## src/rtl/ula_pkg.sv

```systemverilog
// ula_pkg: shared types and constants for the ALU-control stage.
//   ula_code_e : 3-bit ALU operation codes driven on ula_ctrl
//   alu_op_e   : 2-bit ALUOp field from main control
//   Funct*     : R-type funct encodings recognised when ALUOp selects funct decode
package ula_pkg;

  typedef enum logic [2:0] {
    UlaAnd = 3'b000,
    UlaOr  = 3'b001,
    UlaAdd = 3'b010,
    UlaSub = 3'b110,
    UlaSlt = 3'b111
  } ula_code_e;

  typedef enum logic [1:0] {
    AluOpAdd   = 2'b00,
    AluOpSub   = 2'b01,
    AluOpFunct = 2'b10,
    AluOpOr    = 2'b11
  } alu_op_e;

  localparam logic [5:0] FunctAdd = 6'b100000;
  localparam logic [5:0] FunctSub = 6'b100010;
  localparam logic [5:0] FunctAnd = 6'b100100;
  localparam logic [5:0] FunctOr  = 6'b100101;
  localparam logic [5:0] FunctSlt = 6'b101010;

  localparam int unsigned NumCnt = 8;

endpackage

```

## src/rtl/ula_op_decode.sv

```systemverilog
// ula_op_decode: purely combinational ALUOp/funct to ULAcontrol decoder.
// Ports:
//   i_alu_op  [1:0] main-control ALUOp
//   i_funct   [5:0] instruction funct field
//   o_code    [2:0] ALU operation code
//   o_illegal       funct not recognised under funct decode
module ula_op_decode
  import ula_pkg::*;
(
  input  logic [1:0] i_alu_op,
  input  logic [5:0] i_funct,
  output logic [2:0] o_code,
  output logic       o_illegal
);

  alu_op_e w_op;
  assign w_op = alu_op_e'(i_alu_op);

  always_comb begin
    o_code    = UlaAdd;
    o_illegal = 1'b0;
    unique case (w_op)
      AluOpAdd: o_code = UlaAdd;
      AluOpSub: o_code = UlaSub;
      AluOpOr:  o_code = UlaOr;
      AluOpFunct: begin
        case (i_funct)
          FunctAdd: o_code = UlaAdd;
          FunctSub: o_code = UlaSub;
          FunctAnd: o_code = UlaAnd;
          FunctOr:  o_code = UlaOr;
          FunctSlt: o_code = UlaSlt;
          // Unknown funct falls back to ADD and is flagged
          default:  o_illegal = 1'b1;
        endcase
      end
      default: o_code = UlaAdd;
    endcase
  end

endmodule

```

## src/rtl/ula_ctrl_stage.sv

```systemverilog
// ula_ctrl_stage: registered ALU-control stage with per-code op counters.
// Ports:
//   clk, reset          clock, synchronous active-high reset
//   in_valid            decode slot carries an instruction
//   alu_op, funct       decode inputs
//   stall, flush        hold stage / insert bubble (flush wins)
//   clr_stats           zero all counters
//   rd_idx              op counter select for readout
//   out_valid, ula_ctrl, illegal  registered decode result
//   rd_data             counter[rd_idx] from previous edge
//   illegal_count       count of illegal loads
module ula_ctrl_stage
  import ula_pkg::*;
(
  input  logic        clk,
  input  logic        reset,
  input  logic        in_valid,
  input  logic [1:0]  alu_op,
  input  logic [5:0]  funct,
  input  logic        stall,
  input  logic        flush,
  input  logic        clr_stats,
  input  logic [2:0]  rd_idx,
  output logic        out_valid,
  output logic [2:0]  ula_ctrl,
  output logic        illegal,
  output logic [31:0] rd_data,
  output logic [31:0] illegal_count
);

  logic [2:0] w_code;
  logic       w_illegal;
  logic       w_load;

  ula_op_decode u_decode (
    .i_alu_op  (alu_op),
    .i_funct   (funct),
    .o_code    (w_code),
    .o_illegal (w_illegal)
  );

  assign w_load = in_valid & ~stall & ~flush;

  // Pipeline register
  logic       r_valid, w_valid_d;
  logic [2:0] r_code, w_code_d;
  logic       r_ill, w_ill_d;

  always_comb begin
    w_valid_d = r_valid;
    w_code_d  = r_code;
    w_ill_d   = r_ill;
    // Flush, or an empty slot while not stalled, both produce a bubble
    if (flush || (!stall && !in_valid)) begin
      w_valid_d = 1'b0;
      w_code_d  = 3'b000;
      w_ill_d   = 1'b0;
    end else if (w_load) begin
      w_valid_d = 1'b1;
      w_code_d  = w_code;
      w_ill_d   = w_illegal;
    end
  end

  // Counters, packed so the whole bank is one vector
  logic [NumCnt-1:0][31:0] r_cnt, w_cnt_d;
  logic [31:0]             r_ill_cnt, w_ill_cnt_d;
  logic [31:0]             r_rd_data;

  always_comb begin
    w_cnt_d     = r_cnt;
    w_ill_cnt_d = r_ill_cnt;
    if (clr_stats) begin
      w_cnt_d     = '0;
      w_ill_cnt_d = '0;
    end else if (w_load) begin
      // Codes 011/100/101 are never produced by the decoder, so those stay 0
      if (r_cnt[w_code] != '1) w_cnt_d[w_code] = r_cnt[w_code] + 32'd1;
      if (w_illegal && (r_ill_cnt != '1)) w_ill_cnt_d = r_ill_cnt + 32'd1;
    end
  end

  always_ff @(posedge clk) begin
    if (reset) begin
      r_valid   <= 1'b0;
      r_code    <= 3'b000;
      r_ill     <= 1'b0;
      r_cnt     <= '0;
      r_ill_cnt <= '0;
      r_rd_data <= '0;
    end else begin
      r_valid   <= w_valid_d;
      r_code    <= w_code_d;
      r_ill     <= w_ill_d;
      r_cnt     <= w_cnt_d;
      r_ill_cnt <= w_ill_cnt_d;
      // Reads the current bank, so a same-cycle increment is not visible
      r_rd_data <= r_cnt[rd_idx];
    end
  end

  assign out_valid     = r_valid;
  assign ula_ctrl      = r_code;
  assign illegal       = r_ill;
  assign rd_data       = r_rd_data;
  assign illegal_count = r_ill_cnt;

endmodule

```

## config.mk

```make
export PLATFORM = ihp-sg13g2
export DESIGN_NAME = ula_ctrl_stage
export DESIGN_NICKNAME = d
export VERILOG_FILES = /design/src/rtl/ula_pkg.sv /design/src/rtl/ula_op_decode.sv /design/src/rtl/ula_ctrl_stage.sv
export SDC_FILE = /design/constraint.sdc
export NUM_CORES = 1
export LEC_CHECK = 0
export BUFFER_PORTS_ARGS = -buffer_cell sg13g2_buf_2
export CAP_MARGIN = 20
export CORE_AREA = 30 30 317 320
export DETAILED_ROUTE_END_ITERATION = 10
export DIE_AREA = 0 0 347 350
export GPL_TIMING_DRIVEN = 0
export HOLD_SLACK_MARGIN = 0.15
export SLEW_MARGIN = 20
export SYNTH_ARGS = -nofsm -noshare
export SYNTH_HDL_FRONTEND = slang
export SYNTH_SLANG_ARGS = --single-unit
```

## constraint.sdc

```tcl
create_clock -name clk -period 3.35 [get_ports clk]
set_input_delay 0.67 -clock clk [delete_from_list [all_inputs] [get_ports clk]]
set_output_delay 0.67 -clock clk [all_outputs]
set_load 0.02 [all_outputs]
```

## ihp-sg13g2_excerpts/config.mk

```make
# Excerpt of ihp-sg13g2/config.mk
# A value set with ?= is a default, which the design's own settings replace.
export DONT_USE_CELLS += \
sg13g2_lgcp_1 \
sg13g2_sighold \
sg13g2_slgcp_1 \
sg13g2_dfrbp_2
export IO_PLACER_V ?= Metal2
export IO_PLACER_H ?= Metal3
export MIN_ROUTING_LAYER    ?= Metal2
export MAX_ROUTING_LAYER    ?= Metal5
```

## ihp-sg13g2_excerpts/tech.lef

```lef
# Excerpt of ihp-sg13g2/lef/sg13g2_tech.lef
LAYER Metal1
  TYPE ROUTING ;
  DIRECTION HORIZONTAL ;
  PITCH 0.42 ;
  WIDTH 0.16 ;
END Metal1
LAYER Metal2
  TYPE ROUTING ;
  DIRECTION VERTICAL ;
  PITCH 0.48 ;
  WIDTH 0.20 ;
END Metal2
LAYER Metal3
  TYPE ROUTING ;
  DIRECTION HORIZONTAL ;
  PITCH 0.42 ;
  WIDTH 0.20 ;
END Metal3
LAYER Metal4
  TYPE ROUTING ;
  DIRECTION VERTICAL ;
  PITCH 0.48 ;
  WIDTH 0.20 ;
END Metal4
LAYER Metal5
  TYPE ROUTING ;
  DIRECTION HORIZONTAL ;
  PITCH 0.42 ;
  WIDTH 0.20 ;
END Metal5
# Excerpt of ihp-sg13g2/lef/sg13g2_stdcell.lef
SITE CoreSite
  CLASS CORE ;
  SIZE 0.48 BY 3.78 ;
END CoreSite
```

## ihp-sg13g2_excerpts/setRC.tcl

```tcl
# Excerpt of ihp-sg13g2/setRC.tcl
# Resistance in kohm and capacitance in pF, per um of wire. Final timing uses extracted values instead.
set_layer_rc -layer Metal2 -resistance 2.53519E-03 -capacitance 1.69121E-04
set_layer_rc -layer Metal3 -resistance 1.54329E-03 -capacitance 1.82832E-04
set_layer_rc -layer Metal4 -resistance 6.31424E-04 -capacitance 1.66454E-04
set_layer_rc -layer Metal5 -resistance 6.84051E-04 -capacitance 8.57431E-05
set_wire_rc -signal -resistance 2.07259E-03 -capacitance 1.73072E-04
set_wire_rc -clock -resistance 2.48603E-03 -capacitance 1.44812E-04
```

## ihp-sg13g2_excerpts/cells.lib

```liberty
/* Parts of the Liberty data used for synthesis and timing (excerpt, values as in the source). It
   holds, for a selection of cell families, the type with the most instances after synthesis of the
   first run. Some cells of the worst setup path after layout of the first run are included. Delay
   tables are given for some arcs of that path. Where several tables fit an arc's edges, the slowest
   sets its delay; tables that set no delay on this path are left out. Everything else is left out.
   */
/* ihp-sg13g2/lib/sg13g2_stdcell_typ_1p20V_25C.lib */
library (sg13g2_stdcell_typ_1p20V_25C) {
  delay_model : table_lookup;
  capacitive_load_unit (1,pf);
  leakage_power_unit : "1pW";
  time_unit : "1ns";
  voltage_unit : "1V";
  nom_temperature : 25;
  nom_voltage : 1.2;
  operating_conditions (sg13g2_stdcell_typ_1p20V_25C) {
    process : 1;
    temperature : 25;
    voltage : 1.2;
  }
  lu_table_template (TIMING_DELAY_7x7ds1) {
    variable_1 : input_net_transition;
    variable_2 : total_output_net_capacitance;
  }
  cell (sg13g2_a21oi_1) {
    area : 9.072;
    cell_leakage_power : 114.477;
    pin (Y) {
      direction : "output";
      function : "!((A1*A2)+B1)";
      max_capacitance : 0.3;
    }
    pin (A1) {
      direction : "input";
      capacitance : 0.00301392;
      rise_capacitance : 0.00298592;
      fall_capacitance : 0.00304192;
    }
    pin (A2) {
      direction : "input";
      capacitance : 0.00304949;
      rise_capacitance : 0.00309582;
      fall_capacitance : 0.00300316;
    }
    pin (B1) {
      direction : "input";
      capacitance : 0.00287829;
      rise_capacitance : 0.0029488;
      fall_capacitance : 0.00280779;
    }
  }
  cell (sg13g2_a22oi_1) {
    area : 10.8486;
    pin (Y) {
      direction : "output";
      function : "!((A1*A2)+(B1*B2))";
      max_capacitance : 0.3;
      timing () {
        related_pin : "B1";
        timing_sense : negative_unate;
        timing_type : combinational;
        when : "(A1 * !A2)";
        cell_rise (TIMING_DELAY_7x7ds1) {
          index_1 ("0.0186, 0.0966, 0.174, 0.3294, 0.6408, 1.263, 2.5074");
          index_2 ("0.001, 0.0234, 0.039, 0.0648, 0.108, 0.18, 0.3");
          values ( \
            "0.0570122, 0.189285, 0.279486, 0.428416, 0.677611, 1.09264, 1.78424", \
            "0.0875936, 0.225227, 0.315707, 0.46484, 0.714441, 1.12967, 1.82213", \
            "0.108453, 0.259634, 0.350844, 0.499918, 0.749359, 1.16515, 1.85599", \
            "0.1374, 0.321113, 0.41991, 0.572738, 0.822456, 1.23777, 1.92887", \
            "0.176961, 0.416226, 0.535882, 0.70812, 0.969771, 1.38781, 2.07851", \
            "0.227735, 0.547114, 0.701041, 0.916426, 1.22169, 1.67299, 2.37297", \
            "0.292571, 0.718108, 0.926576, 1.20906, 1.60081, 2.14383, 2.92616" \
          );
        }
      }
    }
    pin (A1) {
      direction : "input";
      capacitance : 0.00310361;
      rise_capacitance : 0.00308057;
      fall_capacitance : 0.00312665;
    }
    pin (A2) {
      direction : "input";
      capacitance : 0.00309569;
      rise_capacitance : 0.00314706;
      fall_capacitance : 0.00304433;
    }
    pin (B1) {
      direction : "input";
      capacitance : 0.00303787;
      rise_capacitance : 0.00317505;
      fall_capacitance : 0.0029007;
    }
    pin (B2) {
      direction : "input";
      capacitance : 0.00301539;
      rise_capacitance : 0.00307879;
      fall_capacitance : 0.002952;
    }
  }
  cell (sg13g2_dfrbpq_1) {
    area : 48.9888;
    cell_leakage_power : 510.516;
    pin (Q) {
      direction : "output";
      function : "IQ";
      max_capacitance : 0.3;
    }
    pin (CLK) {
      direction : "input";
      capacitance : 0.00276968;
      rise_capacitance : 0.00296935;
      fall_capacitance : 0.00253673;
    }
    pin (D) {
      direction : "input";
      capacitance : 0.00141962;
      rise_capacitance : 0.00140953;
      fall_capacitance : 0.00142972;
    }
    pin (RESET_B) {
      direction : "input";
      capacitance : 0.00508666;
      rise_capacitance : 0.00509659;
      fall_capacitance : 0.00507838;
    }
    ff (IQ,IQN) {
      clear : "RESET_B'";
      clocked_on : "CLK";
      next_state : "D";
    }
  }
  cell (sg13g2_mux2_1) {
    area : 18.144;
    pin (X) {
      direction : "output";
      function : "(!S*A0)+(S*A1)";
      max_capacitance : 0.3;
      timing () {
        related_pin : "A0";
        timing_sense : positive_unate;
        timing_type : combinational;
        cell_fall (TIMING_DELAY_7x7ds1) {
          index_1 ("0.0186, 0.0966, 0.174, 0.3294, 0.6408, 1.263, 2.5074");
          index_2 ("0.001, 0.0234, 0.039, 0.0648, 0.108, 0.18, 0.3");
          values ( \
            "0.0971854, 0.171616, 0.209093, 0.267538, 0.363944, 0.523848, 0.790087", \
            "0.128783, 0.204304, 0.241968, 0.300432, 0.396833, 0.557041, 0.823281", \
            "0.152721, 0.23051, 0.268471, 0.327405, 0.423886, 0.583899, 0.850116", \
            "0.188436, 0.271403, 0.310242, 0.369712, 0.466601, 0.626813, 0.893201", \
            "0.238917, 0.332161, 0.371955, 0.432103, 0.529344, 0.689808, 0.956511", \
            "0.307178, 0.415934, 0.45792, 0.520382, 0.617178, 0.778138, 1.04525", \
            "0.401057, 0.532151, 0.580746, 0.646987, 0.747363, 0.908586, 1.17439" \
          );
        }
      }
    }
    pin (A0) {
      direction : "input";
      capacitance : 0.00278055;
      rise_capacitance : 0.00282301;
      fall_capacitance : 0.00273808;
    }
    pin (A1) {
      direction : "input";
      capacitance : 0.00288461;
      rise_capacitance : 0.0029269;
      fall_capacitance : 0.00284232;
    }
    pin (S) {
      direction : "input";
      capacitance : 0.00505031;
      rise_capacitance : 0.00509659;
      fall_capacitance : 0.00500403;
    }
  }
  cell (sg13g2_nand2_1) {
    area : 7.2576;
    cell_leakage_power : 81.2456;
    pin (Y) {
      direction : "output";
      function : "!(A*B)";
      max_capacitance : 0.3;
    }
    pin (A) {
      direction : "input";
      capacitance : 0.00288593;
      rise_capacitance : 0.00292764;
      fall_capacitance : 0.00284422;
    }
    pin (B) {
      direction : "input";
      capacitance : 0.00297812;
      rise_capacitance : 0.00309603;
      fall_capacitance : 0.0028602;
    }
  }
  cell (sg13g2_nor2_1) {
    area : 7.2576;
    cell_leakage_power : 82.9235;
    pin (Y) {
      direction : "output";
      function : "!(A+B)";
      max_capacitance : 0.3;
    }
    pin (A) {
      direction : "input";
      capacitance : 0.00304068;
      rise_capacitance : 0.00301218;
      fall_capacitance : 0.00306918;
    }
    pin (B) {
      direction : "input";
      capacitance : 0.00291906;
      rise_capacitance : 0.00299277;
      fall_capacitance : 0.00284534;
    }
  }
  cell (sg13g2_o21ai_1) {
    area : 9.072;
    cell_leakage_power : 126.64;
    pin (Y) {
      direction : "output";
      function : "!((A1+A2)*B1)";
      max_capacitance : 0.3;
    }
    pin (A1) {
      direction : "input";
      capacitance : 0.00337155;
      rise_capacitance : 0.00346418;
      fall_capacitance : 0.00327892;
    }
    pin (A2) {
      direction : "input";
      capacitance : 0.0033406;
      rise_capacitance : 0.00352754;
      fall_capacitance : 0.00315366;
    }
    pin (B1) {
      direction : "input";
      capacitance : 0.00320963;
      rise_capacitance : 0.00329962;
      fall_capacitance : 0.00311964;
    }
  }
}
```

## Yosys cells after proc, flatten, opt, wreduce, memory -nomap -nowiden

Cells that the tools add are included.

| cells by class | value |
|---|---|
| equality and inequality tests | 10 |
| add/sub/neg operators | 2 |
| $lt $le $gt $ge | 3 |
| bitwise gates (word level) | 4 |
| reduce and logical (&&, ||, !) cells | 12 |
| mux-type cells | 11 |

Operator list:

| cell | count |
|---|---|
| $bwmux W256 | 1 |
| $bmux W32 S3 | 2 |
| $demux W32 S3 | 1 |
| $mux W32 | 3 |
| $add A32 B1 Y32 const B | 2 |
| $ne A32 B32 Y1 const B | 2 |
| $eq A6 B6 Y1 const B | 5 |
| $pmux W3 S4 | 2 |
| $lt A3 B4 Y1 const B | 2 |
| $reduce_or A5 Y1 | 1 |
| $eq A2 B2 Y1 const B | 2 |
| $reduce_and A2 Y1 | 2 |
| $reduce_or A2 Y1 | 2 |
| $ge A3 B1 Y1 const B | 1 |
| $logic_and A1 B1 Y1 | 3 |
| $and A1 B1 Y1 | 2 |
| $eq A2 B1 Y1 const B | 1 |
| $logic_not A1 Y1 | 2 |
| $logic_not A2 Y1 | 1 |
| $mux W1 | 2 |
| $not A1 Y1 | 2 |
| $logic_or A1 B1 Y1 | 1 |

| storage, ports and cells | value |
|---|---|
| register bits after elaboration | 325 |
| bits of input ports | 17 |
| word-level logic and storage cells | 55 |

## Logic depth before layout (Yosys ltp)

Gate-level depths: netlist of the first run.

| depth | value |
|---|---|
| depth in word-level cells | 8 |
| mapped depth | 19 |
| mapped depth without buffers | 10 |

## By module

Synthesis of the first run repeated with hierarchy kept, for this count alone.

| second synthesis, totals | value |
|---|---|
| cells, all modules | 1,842 |
| area, all modules | 34,132.1 µm² |

By module, submodules not included:

| module | cells an instance | seq. area each (µm²) | times used | area an instance (µm²) |
|---|---|---|---|---|
| ula_ctrl_stage | 1,823 | 15,921.4 | 1 | 33,957.9 |
| ula_op_decode | 19 | 0.0 | 1 | 174.2 |

## Worst setup path before layout of the first run

OpenSTA, ideal clock, no wires.

| timing | value |
|---|---|
| kind | input -> register |
| start point | input port funct[3] |
| end point | register r_cnt[251] (netlist name) |
| path buffers | 8 |
| stages on the path | 18 |
| library setup time | 128 ps |
| slack | 626 ps |
| required time | 3,222 ps |
| arrival | 2,596 ps |
| cell sequence | buf_4 or2_1 buf_2 nor4_1 buf_2 a21oi_1 a21oi_1 a221oi_1 buf_4 or4_1 buf_4 nor4_2 and4_1 buf_8 or3_1 buf_2 buf_8 o21ai_1 |

| between the ends | value |
|---|---|
| word-level cells in the longest chain between the ends | 8 |
| elaborated cells on any way between the ends | 17 |

RTL lines:

| what | RTL line | text |
|---|---|---|
| start: declaration | ula_ctrl_stage.sv:19 | `input logic [5:0] funct,` |
| $eq A6 B6 Y1 | ula_op_decode.sv:27 | `case (i_funct)` |
| $pmux W3 S4 (*) | ula_op_decode.sv:27 |  |
| $pmux W3 S4 (*) | ula_op_decode.sv:22 | `unique case (w_op)` |
| branches (longest 5 deep; another with $add A32 B1 Y32) | -- |  |
| end signal: assignment | ula_ctrl_stage.sv:95 | `r_cnt <= w_cnt_d;` |
| end: declaration | ula_ctrl_stage.sv:66 | `logic [NumCnt-1:0][31:0] r_cnt, w_cnt_d;` |

Mark *: on every way between the ends. The select of a mux whose other input is x is not followed.
A chain may end at the register's enable or synchronous reset.

## Worst setup path after layout of the first run

| timing | value |
|---|---|
| start point | input port funct[3] |
| end point | register r_cnt[218] (netlist name) |

Same word-level chain as after synthesis.

## Use of the excerpt's cells after synthesis of the first run

Cells by type:

| library cell | count | area (µm²) |
|---|---|---|
| dfrbpq_1 | 229 | 11,218.4 |
| o21ai_1 | 225 | 2,041.2 |
| nand2_1 | 217 | 1,574.9 |
| a21oi_1 | 136 | 1,233.8 |
| nor2_1 | 95 | 689.5 |
| a22oi_1 | 51 | 553.3 |
| mux2_1 | 39 | 707.6 |
| types not in the excerpt (31) | 621 | 6,457.4 |
| all cells | 1,613 | 24,476.1 |

## Cell delays on the worst setup path of the routed design of the first run

With extracted wires. A load is pins plus wire; the timer also models wire resistance, so a delay can differ from the table's value at that load.

| launch | value |
|---|---|
| kind | input -> register |
| input arrival | 0.6700 ns |

Arcs:

| library cell | timing arc | transitions | wire delay to the input (ns) | slew at the input (ns) | fanout | load (pF) | arc delay (ns) | arrival at the output (ns) |
|---|---|---|---|---|---|---|---|---|
| buf_4 | A -> X | rise -> rise | 0.0001 | 0.0002 | 2 | 0.0205 | 0.0767 | 0.7468 |
| buf_4 | A -> X | rise -> rise | 0.0007 | 0.0357 | 8 | 0.0568 | 0.1248 | 0.8723 |
| nor2_2 | B -> Y | rise -> fall | 0.0015 | 0.0713 | 3 | 0.0241 | 0.0749 | 0.9487 |
| buf_1 | A -> X | fall -> fall | 0.0001 | 0.0527 | 2 | 0.0184 | 0.1101 | 1.0589 |
| mux2_1 | A0 -> X | fall -> fall | 0.0006 | 0.0658 | 2 | 0.0116 | 0.1518 | 1.2114 |
| a21oi_2 | A1 -> Y | fall -> rise | 0.0001 | 0.0591 | 3 | 0.0217 | 0.1183 | 1.3298 |
| buf_8 | A -> X | rise -> rise | 0.0005 | 0.1163 | 3 | 0.0227 | 0.1086 | 1.4389 |
| buf_8 | A -> X | rise -> rise | 0.0002 | 0.0289 | 8 | 0.0938 | 0.0959 | 1.5350 |
| buf_4 | A -> X | rise -> rise | 0.0021 | 0.0586 | 3 | 0.0348 | 0.1199 | 1.6570 |
| buf_8 | A -> X | rise -> rise | 0.0003 | 0.0508 | 8 | 0.0776 | 0.1001 | 1.7574 |
| o21ai_1 | B1 -> Y | rise -> fall | 0.0041 | 0.0517 | 2 | 0.0079 | 0.0709 | 1.8324 |
| a22oi_1 | B1 -> Y | fall -> rise | 0.0001 | 0.0676 | 1 | 0.0048 | 0.0990 | 1.9315 |
| [2 not listed] | -- | -- | -- | -- | -- | -- | -- | -- |
| buf_1 | A -> X | fall -> fall | 0.0001 | 0.1441 | 1 | 0.0086 | 0.1172 | 2.3110 |
| buf_1 | A -> X | fall -> fall | 0.0001 | 0.0388 | 1 | 0.0088 | 0.0804 | 2.3915 |
| buf_1 | A -> X | fall -> fall | 0.0002 | 0.0364 | 1 | 0.0035 | 0.0664 | 2.4581 |
| buf_1 | A -> X | fall -> fall | 0.0000 | 0.0217 | 1 | 0.0063 | 0.0669 | 2.5251 |
| buf_1 | A -> X | fall -> fall | 0.0001 | 0.0287 | 1 | 0.0039 | 0.0642 | 2.5894 |
| buf_1 | A -> X | fall -> fall | 0.0000 | 0.0225 | 1 | 0.0052 | 0.0647 | 2.6541 |
| buf_1 | A -> X | fall -> fall | 0.0001 | 0.0258 | 1 | 0.0052 | 0.0661 | 2.7203 |
| buf_1 | A -> X | fall -> fall | 0.0001 | 0.0258 | 1 | 0.0045 | 0.0643 | 2.7847 |
| or4_1 | A -> X | fall -> fall | 0.0000 | 0.0239 | 1 | 0.0242 | 0.2770 | 3.0617 |
| nor3_2 | B -> Y | fall -> rise | 0.0007 | 0.1064 | 5 | 0.0325 | 0.2356 | 3.2980 |
| nor3_2 | B -> Y | rise -> fall | 0.0004 | 0.2350 | 1 | 0.0035 | 0.0819 | 3.3803 |
| nor3_1 | C -> Y | fall -> rise | 0.0000 | 0.0662 | 1 | 0.0058 | 0.1134 | 3.4937 |

| at the end point | value |
|---|---|
| arrival | 3.4938 ns |
| required time | 3.4725 ns |
| slack | -0.0213 ns |

==> flow_results.xml, run 1 <==
<?xml version="1.0" encoding="UTF-8"?>
<metrics>
  <group name="status">
    <metric name="outcome" unit="">complete, but fails checks</metric>
    <metric name="violated_checks" unit="">setup timing</metric>
  </group>
  <group name="floorplanning">
    <metric name="num_io_pins" unit="">86</metric>
    <metric name="chipHeight" unit="microns">350</metric>
    <metric name="placementRows" unit="">76</metric>
    <metric name="floorplan.die_area" unit="sq um">121000</metric>
    <metric name="core_area" unit="sq um">82300</metric>
    <metric name="initial_core_util" unit="%">29.7</metric>
    <metric name="taps" unit="">0</metric>
    <metric name="die_width" unit="microns">347</metric>
  </group>
  <group name="timing">
    <metric name="finalSetupViolations" unit="">2</metric>
    <metric name="timing.final.crit_period" unit="ns">3.37</metric>
    <metric name="final.setup_skew" unit="ns">0.0100</metric>
    <metric name="final_min_period_over_clock_period" unit="%">101</metric>
    <metric name="tightestPinTransition" unit="ns">0.523</metric>
    <metric name="final-hold-violation-count" unit="">0</metric>
    <metric name="achievable_clock_frequency" unit="MHz">297</metric>
    <metric name="postLayoutSetupSlackWorst" unit="ns">-0.0213</metric>
    <metric name="timing.final.max_slew_violations" unit="">0</metric>
    <metric name="fanout_violations" unit="">0</metric>
    <metric name="setup_repair_after_global_routing_missed_its_margin" unit="">true</metric>
    <metric name="timing.slew.headroom" unit="%">79.2</metric>
  </group>
  <group name="worst_setup_path">
    <metric name="crit_start" unit="">funct[3]</metric>
    <metric name="critPathMaxStageDelay" unit="ns">0.28</metric>
    <metric name="crit_top_cell" unit="">sg13g2_buf_1</metric>
    <metric name="path_buf_inv" unit="">16</metric>
    <metric name="startpoint_class" unit="">input port</metric>
    <metric name="rr_startpoint" unit="">r_cnt[224]</metric>
    <metric name="path_max_fanout" unit="">8</metric>
    <metric name="cpLargestDelayFamily" unit="">buffers and inverters</metric>
    <metric name="worst_ep_arrival_time" unit="ns">3.49</metric>
    <metric name="kind_of_end_point_of_the_critical_path" unit="">flop</metric>
    <metric name="worst_setup_path_category" unit="">input port to flop</metric>
    <metric name="cp.required" unit="ns">3.47</metric>
    <metric name="reg2reg_setup_slack" unit="ns">0.88</metric>
    <metric name="highest_delay_cell_along_the_critical_path" unit="">sg13g2_or4_1</metric>
  </group>
  <group name="drt">
    <metric name="detailed_router_iteration_count_before_antenna_repair" unit="">5</metric>
    <metric name="drtIter0Drc" unit="">1462</metric>
    <metric name="metal4_wirelength" unit="microns">9460</metric>
    <metric name="detail_route.vias_per_cell" unit="">6.73</metric>
    <metric name="final_wirelength" unit="microns">80700</metric>
    <metric name="ant_nets" unit="">0</metric>
    <metric name="detailroute.wirelength.metal3" unit="microns">35200</metric>
    <metric name="vias" unit="">14400</metric>
    <metric name="detail_route.wirelength.metal2" unit="microns">35600</metric>
    <metric name="route.detailed.wl_per_inst" unit="microns">37.9</metric>
    <metric name="drt_drc_violations_left" unit="">0</metric>
  </group>
  <group name="placement">
    <metric name="placed_cells_incl_taps" unit="">2035</metric>
    <metric name="detailed_place_hpwl" unit="microns">63500</metric>
    <metric name="finalWeightedCongestion" unit="">0.515</metric>
    <metric name="port_buffers" unit="">77</metric>
  </group>
  <group name="synth">
    <metric name="postSynthAreaPerCell" unit="sq um">15.2</metric>
    <metric name="ys_warn_count" unit="">1</metric>
    <metric name="synthesis.instances" unit="">1613</metric>
    <metric name="synth.top_cell.area_share" unit="%">45.8</metric>
    <metric name="synth_area_leader_cell" unit="">sg13g2_dfrbpq_1</metric>
    <metric name="post_synth_main_area_contributors" unit="">sg13g2_dfrbpq_1 (46%), sg13g2_o21ai_1 (8.3%), sg13g2_nand2_1 (6.4%)</metric>
    <metric name="netlist-cell-type-count" unit="">38</metric>
    <metric name="syn_area" unit="sq um">24500</metric>
    <metric name="synth_seq_cells" unit="">229</metric>
    <metric name="main_synth_ff_type" unit="">sg13g2_dfrbpq_1</metric>
    <metric name="synth_seq_area_share" unit="%">45.8</metric>
  </group>
  <group name="hold_path">
    <metric name="min_from" unit="">r_cnt[94]</metric>
    <metric name="worst_hold_path_type" unit="">flop to flop</metric>
  </group>
  <group name="grt">
    <metric name="grt-ovfl-total" unit="">0</metric>
    <metric name="grt_max_degree" unit="">9</metric>
    <metric name="number_of_antenna_violations_at_the_first_check_in_global_routing" unit="">0</metric>
    <metric name="via_count_of_the_first_global_routing_pass" unit="">13300</metric>
    <metric name="global_route_wire_length_before_repair" unit="microns">113000</metric>
    <metric name="global_route.usage.total" unit="%">8.39</metric>
  </group>
  <group name="power">
    <metric name="powerDensity" unit="nW/um^2">220</metric>
    <metric name="vdd_ir_drop_max" unit="mV">6.51</metric>
    <metric name="leakagePower" unit="nW">3390</metric>
  </group>
  <group name="clocking">
    <metric name="post_cts_clock_slew_at_the_launch_and_capture_registers_of_the_worst_setup_and_hold_paths" unit="ns">0.03</metric>
    <metric name="cts.htree.levels" unit="">3</metric>
    <metric name="cts_root_buffer" unit="">sg13g2_buf_16</metric>
    <metric name="tritoncts" unit="">done</metric>
    <metric name="clk-insertion-delay-late" unit="ns">0.27</metric>
    <metric name="clk_path_buf_depth" unit="">3</metric>
    <metric name="cts-buffers-inserted" unit="">38</metric>
    <metric name="cts.sink_count" unit="">229</metric>
    <metric name="hold_buffer_count_at_cts" unit="">0</metric>
  </group>
  <group name="layout">
    <metric name="antennaDiodeCount" unit="">0</metric>
    <metric name="n_fill_cell" unit="">5180</metric>
    <metric name="post_route_cells_drive_above_1_share" unit="%">14.2</metric>
    <metric name="fin_util" unit="%">37.5</metric>
    <metric name="finalNetCount" unit="">2147</metric>
    <metric name="areaGrowthSynthToFinish" unit="%">26.1</metric>
    <metric name="finalNonFillerCells" unit="">2132</metric>
  </group>
  <group name="run">
    <metric name="drv_cap" unit="">0</metric>
  </group>
</metrics>
## metrics by stage
stage	total power [mW]	setup slack [ns]	area, sq um	hold WS, ns	setup TNS, ns
4_1_cts	6.75	0.00533	30100	0.287	0
3_5_place_dp	4.04	-1.65	27700	0.280	-226.47
6_report	6.77	-0.0213	30900	0.286	-0.0366
2_1_floorplan	3.90	0.626	26100	0.267	0
3_3_place_gp	4.00	-0.113	26800	0.279	-7.14
5_1_grt	6.90	-0.0821	30900	0.295	-0.926
## layout by cell type, fill, tap and decap left out, types with 39 or more instances in the layout
| cell type | netlist | final |
|---|---|---|
| sg13g2_dfrbpq_1 | 229 | 229 |
| sg13g2_tiehi | 1 | 229 |
| sg13g2_o21ai_1 | 225 | 225 |
| sg13g2_nand2_1 | 217 | 211 |
| sg13g2_buf_1 | 84 | 182 |
| sg13g2_a21oi_1 | 136 | 133 |
| sg13g2_buf_2 | 32 | 130 |
| sg13g2_nand3_1 | 116 | 116 |
| sg13g2_nor2_1 | 95 | 95 |
| sg13g2_a22oi_1 | 51 | 51 |
| sg13g2_buf_4 | 27 | 49 |
| sg13g2_inv_1 | 48 | 46 |
| sg13g2_and2_1 | 45 | 45 |
| sg13g2_buf_16 | 0 | 45 |
| sg13g2_buf_8 | 13 | 41 |
| sg13g2_mux2_1 | 39 | 39 |
## timing repair
action	4_1_cts	5_1_grt
pin swaps	17	24
setup buffers	23	35
endpoints found under the setup margin	160	143
resized for setup	88	77
## worst paths after layout
kind	depth (start not counted)	end
setup / recovery	26	r_cnt[218]
hold / removal	2	r_cnt[94]
setup reg to reg	19	r_cnt[62]
hold reg to reg	2	r_cnt[94]
## logic make-up (layout without fill, tap and decap cells)
| kind of cell | after synthesis | after routing | synth area share [%] |
|---|---|---|---|
| simple gates | 622 | 622 | 21.9 |
| mux | 39 | 39 | 2.89 |
| xor+xnor | 54 | 54 | 3.20 |
| buf+inv | 205 | 496 | 7.63 |
| compound gates | 463 | 463 | 18.5 |
| flops | 229 | 229 | 45.8 |
| other cells | 1 | 229 | 0.0297 |
## registers in the layout, summed over array words and instances, names as in the netlist
| register | flops |
|---|---|
| r_cnt | 160 |
| illegal_count | 32 |
| ula_ctrl | 3 |
| illegal | 1 |
| out_valid | 1 |
| rd_data | 32 |
## per-layer routing
metal	global-route usage, %	vias up	share of wire, %
Metal1	-	6609	-
Metal4	1.14	55	12
Metal3	13.4	1040	44
Metal5	0.0111	-	0.52
Metal2	19.8	6647	44
## Yosys cell counts (7+ instances only)
cell type        count
sg13g2_nand3_1     116
sg13g2_nand4_1      18
sg13g2_dfrbpq_1    229
sg13g2_mux2_1       39
sg13g2_a21oi_1     136
sg13g2_nand2_1     217
sg13g2_a21o_1       17
sg13g2_nor3_1       27
sg13g2_xor2_1       31
sg13g2_or3_1         7
sg13g2_a221oi_1     31
sg13g2_and4_1        8
sg13g2_buf_1        84
sg13g2_buf_2        32
sg13g2_buf_8        13
sg13g2_inv_1        48
sg13g2_and2_1       45
sg13g2_nor2b_1      28
sg13g2_xnor2_1      23
sg13g2_nor2_1       95
sg13g2_o21ai_1     225
sg13g2_nor4_1       13
sg13g2_a22oi_1      51
sg13g2_nand2b_1     15
sg13g2_buf_4        27
## worst reg2reg max path, delay by kind of cell (launching register included)
kind | cells | stage delay, ns
buffers and inverters | 10 | 1.14
AOI/OAI and AO/OA | 3 | 0.41
DFF | 1 | 0.20
and+or+nand+nor | 6 | 0.57
## final cells by class
type                       count  area, sq um  share of cell area [%]
clock buffer                  42         1880                    6.10
inverter                      49          276                   0.894
tie                          229         1660                    5.39
timing repair buffer         251         2600                    8.41
buffer                       154         1740                    5.64
sequential                   229        11200                    36.4
multi-input combinational   1178        11500                    37.2
## where the power goes
group          switching, mW  internal, mW
logic                  0.250         0.102
registers            0.00111          3.71
clock network          0.908          1.80
total                   1.16          5.61
No activity file was read; power rests on OpenSTA's default activity.
==> run 2, diff against run 1 <==
clock period = 4.2 ns   (was 3.35 ns; I/O delays follow)
==> run 2 against run 1 <==
The run now ends clean; cell area down 3.6%; non-clock buffer count down 43; core utilization down 1.3 points; routed wire length down 1.3%; worst hold slack about the same; critical path type unchanged; critical endpoint is now r_cnt[9].
==> flow_results.xml, run 2 (synthesis results as in run 1) <==
<?xml version="1.0" encoding="UTF-8"?>
<metrics>
  <group name="grt">
    <metric name="grt_max_degree" unit="">9</metric>
    <metric name="number_of_antenna_violations_at_the_first_check_in_global_routing" unit="">0</metric>
    <metric name="via_count_of_the_first_global_routing_pass" unit="">13300</metric>
    <metric name="global_route_wire_length_before_repair" unit="microns">112000</metric>
    <metric name="grt-ovfl-total" unit="">0</metric>
    <metric name="global_route.usage.total" unit="%">8.34</metric>
  </group>
  <group name="worst_setup_path">
    <metric name="reg2reg_to" unit="">r_cnt[62]</metric>
    <metric name="startpoint_class" unit="">input port</metric>
    <metric name="highest_delay_cell_along_the_critical_path" unit="">sg13g2_buf_1</metric>
    <metric name="path_buf_inv" unit="">13</metric>
    <metric name="worst_ep_arrival_time" unit="ns">4.27</metric>
    <metric name="cpLargestDelayFamily" unit="">buffers and inverters</metric>
    <metric name="critPathMaxStageDelay" unit="ns">0.26</metric>
    <metric name="reg2reg_setup_slack" unit="ns">1.40</metric>
    <metric name="worst_setup_path_category" unit="">input port to flop</metric>
    <metric name="worstPathCellList" unit="">buf_4, buf_1, nor2_2, a22oi_1, buf_4, buf_1, buf_4, buf_2, buf_2, buf_2, o21ai_1, a221oi_1, o21ai_1, and4_1, buf_2, and4_1, buf_4, a21oi_1, buf_4, buf_2, buf_1, nand2_1, a21oi_1</metric>
    <metric name="rr_startpoint" unit="">r_cnt[224]</metric>
    <metric name="kind_of_end_point_of_the_critical_path" unit="">flop</metric>
    <metric name="path_max_fanout" unit="">8</metric>
    <metric name="cp.required" unit="ns">4.33</metric>
    <metric name="worstRegToRegCells" unit="">19</metric>
  </group>
  <group name="power">
    <metric name="pwr-share-seq" unit="%">55.1</metric>
    <metric name="power.switching_fraction" unit="%">17.0</metric>
    <metric name="vdd_ir_drop_max" unit="mV">4.11</metric>
    <metric name="total_switching_power" unit="mW">0.915</metric>
    <metric name="comb_power_share" unit="%">4.7</metric>
    <metric name="powerDensity" unit="nW/um^2">181</metric>
    <metric name="power_frac_clock" unit="%">40.2</metric>
    <metric name="intPower" unit="mW">4.46</metric>
    <metric name="leakagePower" unit="nW">3430</metric>
  </group>
  <group name="clocking">
    <metric name="post_cts_clock_slew_at_the_launch_and_capture_registers_of_the_worst_setup_and_hold_paths" unit="ns">0.03</metric>
    <metric name="cts_root_buffer" unit="">sg13g2_buf_16</metric>
    <metric name="tritoncts" unit="">done</metric>
    <metric name="cts-buffers-inserted" unit="">38</metric>
    <metric name="clk_path_buf_depth" unit="">3</metric>
    <metric name="clk-insertion-delay-late" unit="ns">0.27</metric>
    <metric name="cts.sink_count" unit="">229</metric>
    <metric name="cts.htree.levels" unit="">3</metric>
    <metric name="hold_buffer_count_at_cts" unit="">0</metric>
  </group>
  <group name="timing">
    <metric name="final-hold-violation-count" unit="">0</metric>
    <metric name="tightestPinTransition" unit="ns">0.523</metric>
    <metric name="timing.slew.headroom" unit="%">79.2</metric>
    <metric name="postLayoutSetupSlackWorst" unit="ns">0.0526</metric>
    <metric name="fanout_violations" unit="">0</metric>
    <metric name="final.setup_skew" unit="ns">0.00999</metric>
    <metric name="timing.final.max_slew_violations" unit="">0</metric>
    <metric name="achievable_clock_frequency" unit="MHz">241</metric>
    <metric name="timing.final.crit_period" unit="ns">4.15</metric>
    <metric name="final_min_period_over_clock_period" unit="%">98.7</metric>
    <metric name="fin_hold_ws" unit="ns">0.286</metric>
    <metric name="setup_repair_after_global_routing_missed_its_margin" unit="">false</metric>
    <metric name="finalSetupViolations" unit="">0</metric>
  </group>
  <group name="floorplanning">
    <metric name="taps" unit="">0</metric>
    <metric name="placementRows" unit="">76</metric>
    <metric name="core_area" unit="sq um">82300</metric>
    <metric name="num_io_pins" unit="">86</metric>
    <metric name="die_width" unit="microns">347</metric>
    <metric name="chipHeight" unit="microns">350</metric>
    <metric name="initial_core_util" unit="%">29.7</metric>
    <metric name="floorplan.die_area" unit="sq um">121000</metric>
  </group>
  <group name="drt">
    <metric name="drt_drc_violations_left" unit="">0</metric>
    <metric name="vias" unit="">14200</metric>
    <metric name="detail_route.vias_per_cell" unit="">6.78</metric>
    <metric name="route.detailed.wl_per_inst" unit="microns">38.1</metric>
    <metric name="final_wirelength" unit="microns">79700</metric>
    <metric name="ant_nets" unit="">0</metric>
    <metric name="drtIter0Drc" unit="">1503</metric>
    <metric name="detailed_router_iteration_count_before_antenna_repair" unit="">5</metric>
  </group>
  <group name="layout">
    <metric name="largest_reg_flops" unit="">160</metric>
    <metric name="areaGrowthSynthToFinish" unit="%">21.5</metric>
    <metric name="most-common-layout-cells" unit="">sg13g2_dfrbpq_1 (229), sg13g2_tiehi (229), sg13g2_o21ai_1 (225)</metric>
    <metric name="final_area" unit="sq um">29700</metric>
    <metric name="finalNetCount" unit="">2104</metric>
    <metric name="antennaDiodeCount" unit="">0</metric>
    <metric name="registers.top_by_ff_count" unit="">r_cnt</metric>
    <metric name="post_route_cells_drive_above_1_share" unit="%">11.6</metric>
  </group>
  <group name="hold_path">
    <metric name="worst_hold_path_type" unit="">flop to flop</metric>
    <metric name="whs_endpoint" unit="">r_cnt[94]</metric>
    <metric name="min_path_cells" unit="">2</metric>
    <metric name="min_from" unit="">r_cnt[94]</metric>
  </group>
  <group name="placement">
    <metric name="placed_area" unit="sq um">27700</metric>
    <metric name="finalWeightedCongestion" unit="">0.515</metric>
    <metric name="port_buffers" unit="">77</metric>
    <metric name="detailed_place_hpwl" unit="microns">63500</metric>
    <metric name="place_ws" unit="ns">-0.975</metric>
  </group>
  <group name="status">
    <metric name="outcome" unit="">finished, final reports clean</metric>
  </group>
  <group name="run">
    <metric name="drv_cap" unit="">0</metric>
  </group>
</metrics>
## run 2: cell count changes in the layout (fill, tap and decap cells not counted), sizes merged
| cell | delta |
|---|---|
| buf | -43 |
## run 2: worst max-delay path by stage
stage,cells past startpoint,to,slack (ns),startpoint
floorplan,18,r_cnt[251],1.31,funct[3]
global route,23,r_cnt[10],0.01,funct[3]
detailed placement,24,r_cnt[209],-0.97,funct[5]
finish,23,r_cnt[9],0.05,funct[3]
global placement,16,r_cnt[38],0.57,funct[2]
CTS,24,r_cnt[38],0.03,funct[5]
## run 2: power by group through the flow
stage / Combinational [mW] / Clock (mW) / Sequential [mW]
after floorplan: 0.127 / 0 / 2.98
after global placement: 0.210 / 0 / 2.98
after detailed placement: 0.239 / 0 / 2.98
after CTS: 0.241 / 2.18 / 2.96
after global routing: 0.269 / 2.25 / 2.96
final: 0.254 / 2.16 / 2.96
## run 2: per-layer routing
layer / global-route usage [%] / routed length (microns) / up-vias
Metal3: 13.4 / 35300 / 1035
Metal4: 0.928 / 8950 / 32
Metal5: 0 / 285 / -
Metal1: - / - / 6521
Metal2: 19.8 / 35100 / 6573
## run 2: final cells by class
| type | count | area, sq um |
|---|---|---|
| tie | 229 | 1660 |
| fill | 5278 | 52600 |
| inverter | 49 | 269 |
| buffer | 156 | 1600 |
| clock buffer | 42 | 1880 |
| timing repair buffer | 206 | 1730 |
| multi-input combinational | 1178 | 11400 |
| sequential | 229 | 11200 |
## run 2: tightest hold or removal path: cells and delay by family (launching register included)
family	cells	cell delay, ns
AND/OR/NAND/NOR	1	0.04
AO/OA/AOI/OAI	1	0.04
flip-flops	1	0.17
## run 2: timing repair
item / in CTS / in global routing
gates resized for setup: 13 / 18
pin swaps: 5 / 4
endpoints found under the setup margin: 154 / 119
setup buffers: 8 / 4
## run 2: stage by stage
stage          power, mW  utilization, %  setup TNS [ns]  instances
3_5_place_dp        3.22            33.6         -117.67       2035
3_3_place_gp        3.19            32.6               0       1918
2_1_floorplan       3.11               -               0       1841
5_1_grt             5.48            36.1               0       2089
4_1_cts             5.37            36.0               0       2085
6_report            5.37            36.1               0       2089
==> run 3, diff against run 2 <==
CELL_PAD_IN_SITES_DETAIL_PLACEMENT = 0   (was unset)
CELL_PAD_IN_SITES_GLOBAL_PLACEMENT = 1   (was unset)
PLACE_DENSITY_LB_ADDON = 0.1   (was unset)
==> run 3 against run 2 <==
Via count decreased by 3.8%; non-clock buffer count unchanged; first-iteration DRC count is 29% lower; critical path depth is the same; core utilization grew 0.088 points; sequential power is essentially flat; combinational power up 8.3%; flip-flop and latch count is the same.
==> flow_results.xml, run 3 (synthesis results as in run 1) <==
<?xml version="1.0" encoding="UTF-8"?>
<metrics>
  <group name="worst_setup_path">
    <metric name="kind_of_end_point_of_the_critical_path" unit="">flop</metric>
    <metric name="worst_ep_arrival_time" unit="ns">4.22</metric>
    <metric name="cp.required" unit="ns">4.34</metric>
    <metric name="startpoint_class" unit="">input port</metric>
    <metric name="worst_setup_path_category" unit="">input port to flop</metric>
    <metric name="worstRegToRegCells" unit="">19</metric>
    <metric name="path_max_fanout" unit="">8</metric>
  </group>
  <group name="timing">
    <metric name="timing.final.crit_period" unit="ns">4.08</metric>
    <metric name="final.setup_skew" unit="ns">0.00886</metric>
    <metric name="final-hold-violation-count" unit="">0</metric>
    <metric name="achievable_clock_frequency" unit="MHz">245</metric>
    <metric name="fanout_violations" unit="">0</metric>
    <metric name="finalSetupViolations" unit="">0</metric>
    <metric name="postLayoutSetupSlackWorst" unit="ns">0.117</metric>
    <metric name="timing.slew.headroom" unit="%">81.1</metric>
    <metric name="tightestPinTransition" unit="ns">0.474</metric>
    <metric name="final_min_period_over_clock_period" unit="%">97.2</metric>
    <metric name="timing.final.max_slew_violations" unit="">0</metric>
  </group>
  <group name="floorplanning">
    <metric name="num_io_pins" unit="">86</metric>
    <metric name="initial_core_util" unit="%">29.7</metric>
    <metric name="floorplan.die_area" unit="sq um">121000</metric>
    <metric name="core_area" unit="sq um">82300</metric>
    <metric name="chipHeight" unit="microns">350</metric>
    <metric name="taps" unit="">0</metric>
    <metric name="die_width" unit="microns">347</metric>
    <metric name="placementRows" unit="">76</metric>
  </group>
  <group name="placement">
    <metric name="detailed_place_hpwl" unit="microns">72900</metric>
    <metric name="finalWeightedCongestion" unit="">0.482</metric>
    <metric name="place_ws" unit="ns">-1.33</metric>
    <metric name="port_buffers" unit="">77</metric>
    <metric name="placed_cells_incl_taps" unit="">2035</metric>
  </group>
  <group name="layout">
    <metric name="finalNonFillerCells" unit="">2089</metric>
    <metric name="final-seq-area" unit="sq um">11200</metric>
    <metric name="finalNetCount" unit="">2104</metric>
    <metric name="most-common-layout-cells" unit="">sg13g2_dfrbpq_1 (229), sg13g2_tiehi (229), sg13g2_o21ai_1 (225)</metric>
    <metric name="post_route_cells_drive_above_1_share" unit="%">12.3</metric>
    <metric name="registers.top_by_ff_count" unit="">r_cnt</metric>
    <metric name="areaGrowthSynthToFinish" unit="%">21.8</metric>
    <metric name="antennaDiodeCount" unit="">0</metric>
    <metric name="multi_input_comb_area" unit="sq um">11400</metric>
    <metric name="fin_util" unit="%">36.2</metric>
    <metric name="n_fill_cell" unit="">5425</metric>
    <metric name="largest_reg_flops" unit="">160</metric>
  </group>
  <group name="clocking">
    <metric name="cts-buffers-inserted" unit="">38</metric>
    <metric name="hold_buffer_count_at_cts" unit="">0</metric>
    <metric name="post_cts_clock_slew_at_the_launch_and_capture_registers_of_the_worst_setup_and_hold_paths" unit="ns">0.03</metric>
    <metric name="clk-insertion-delay-late" unit="ns">0.27</metric>
    <metric name="clk_path_buf_depth" unit="">3</metric>
    <metric name="tritoncts" unit="">done</metric>
    <metric name="cts_root_buffer" unit="">sg13g2_buf_16</metric>
    <metric name="cts.sink_count" unit="">229</metric>
    <metric name="cts.htree.levels" unit="">3</metric>
  </group>
  <group name="grt">
    <metric name="grt-ovfl-total" unit="">0</metric>
    <metric name="global_route.usage.total" unit="%">9.74</metric>
    <metric name="grt_max_degree" unit="">9</metric>
    <metric name="via_count_of_the_first_global_routing_pass" unit="">13500</metric>
    <metric name="number_of_antenna_violations_at_the_first_check_in_global_routing" unit="">0</metric>
    <metric name="global_route_wire_length_before_repair" unit="microns">126000</metric>
  </group>
  <group name="power">
    <metric name="total_power" unit="mW">5.43</metric>
    <metric name="powerDensity" unit="nW/um^2">182</metric>
    <metric name="leakagePower" unit="nW">3390</metric>
    <metric name="vdd_ir_drop_max" unit="mV">3.99</metric>
  </group>
  <group name="drt">
    <metric name="drtIter0Drc" unit="">1071</metric>
    <metric name="route.detailed.wl_per_inst" unit="microns">44.2</metric>
    <metric name="ant_nets" unit="">0</metric>
    <metric name="detailed_router_iteration_count_before_antenna_repair" unit="">5</metric>
    <metric name="drt_drc_violations_left" unit="">0</metric>
    <metric name="detail_route.vias_per_cell" unit="">6.52</metric>
    <metric name="vias" unit="">13600</metric>
    <metric name="final_wirelength" unit="microns">92300</metric>
  </group>
  <group name="run">
    <metric name="drv_cap" unit="">0</metric>
  </group>
  <group name="hold_path">
    <metric name="worst_hold_path_type" unit="">flop to flop</metric>
    <metric name="min_path_cells" unit="">2</metric>
  </group>
  <group name="status">
    <metric name="outcome" unit="">finished, final reports clean</metric>
  </group>
</metrics>
run 3: cell types whose count changed in the layout (fill, tap and decap cells not counted):
cell | before | now
sg13g2_buf_1 | 179 | 169
sg13g2_buf_2 | 138 | 143
sg13g2_buf_4 | 31 | 34
sg13g2_buf_8 | 15 | 17
sg13g2_inv_1 | 48 | 47
sg13g2_inv_2 | 1 | 2
sg13g2_nand2_1 | 217 | 215
sg13g2_nand2_2 | 2 | 4
run 3: cell type report:
cell class / instances / share of cell area [%]
multi-input cells: 1178 / 38.2
flip-flops and latches: 229 / 37.6
plain buffers: 156 / 5.38
inverters: 49 / 0.907
tie cells: 229 / 5.57
repair buffers: 206 / 6.00
clock buffers: 42 / 6.32
run 3: what timing repair did:
| item | 4_1_cts | 5_1_grt |
|---|---|---|
| setup endpoints to repair | 160 | 127 |
| hold endpoints to repair | 0 | 0 |
| pin swaps | 6 | 3 |
| gates resized for setup | 23 | 30 |
| setup buffers | 10 | 2 |
run 3: metrics by stage:
stage,cell area (sq um),TNS (ns),hold slack (ns)
5_1_grt,29800,-0.00684,0.303
3_3_place_gp,26800,0,0.279
6_report,29800,0,0.287
3_5_place_dp,27700,-167.34,0.280
2_1_floorplan,26100,0,0.267
4_1_cts,29700,0,0.287
run 3: path summary, 6_finish.rpt:
kind	slack, ns	start	end
setup reg to reg	1.35	r_cnt[224]	r_cnt[62]
hold / removal	0.29	r_cnt[93]	r_cnt[93]
hold reg to reg	0.29	r_cnt[93]	r_cnt[93]
setup / recovery	0.12	funct[2]	r_cnt[77]
run 3: critical path, stage by stage:
cell and delay, ns:
sg13g2_buf_2 0.10, sg13g2_buf_4 0.13, sg13g2_buf_2 0.18, sg13g2_inv_2 0.09, sg13g2_mux2_1 0.16, sg13g2_a21oi_2 0.13
sg13g2_buf_2 0.14, sg13g2_buf_4 0.17, sg13g2_buf_4 0.15, sg13g2_buf_2 0.19, sg13g2_a221oi_1 0.14, sg13g2_buf_4 0.11
sg13g2_buf_1 0.16, sg13g2_or3_1 0.18, sg13g2_buf_2 0.14, sg13g2_nor3_2 0.21, sg13g2_buf_1 0.15, sg13g2_a21o_1 0.12
sg13g2_buf_4 0.14, sg13g2_buf_4 0.14, sg13g2_buf_1 0.22, sg13g2_nand3_1 0.13, sg13g2_o21ai_1 0.06
run 3: where the power goes:
| group | switching (mW) | internal [mW] |
|---|---|---|
| combinational | 0.212 | 0.0629 |
| sequential | 0.000920 | 2.96 |
| clock | 0.754 | 1.44 |
run 3: metal layers:
metal   GRT usage, %  routed length [microns]
Metal5         0.159                      552
Metal4          1.09                     6490
Metal3          16.0                    41400
Metal2          22.5                    43800
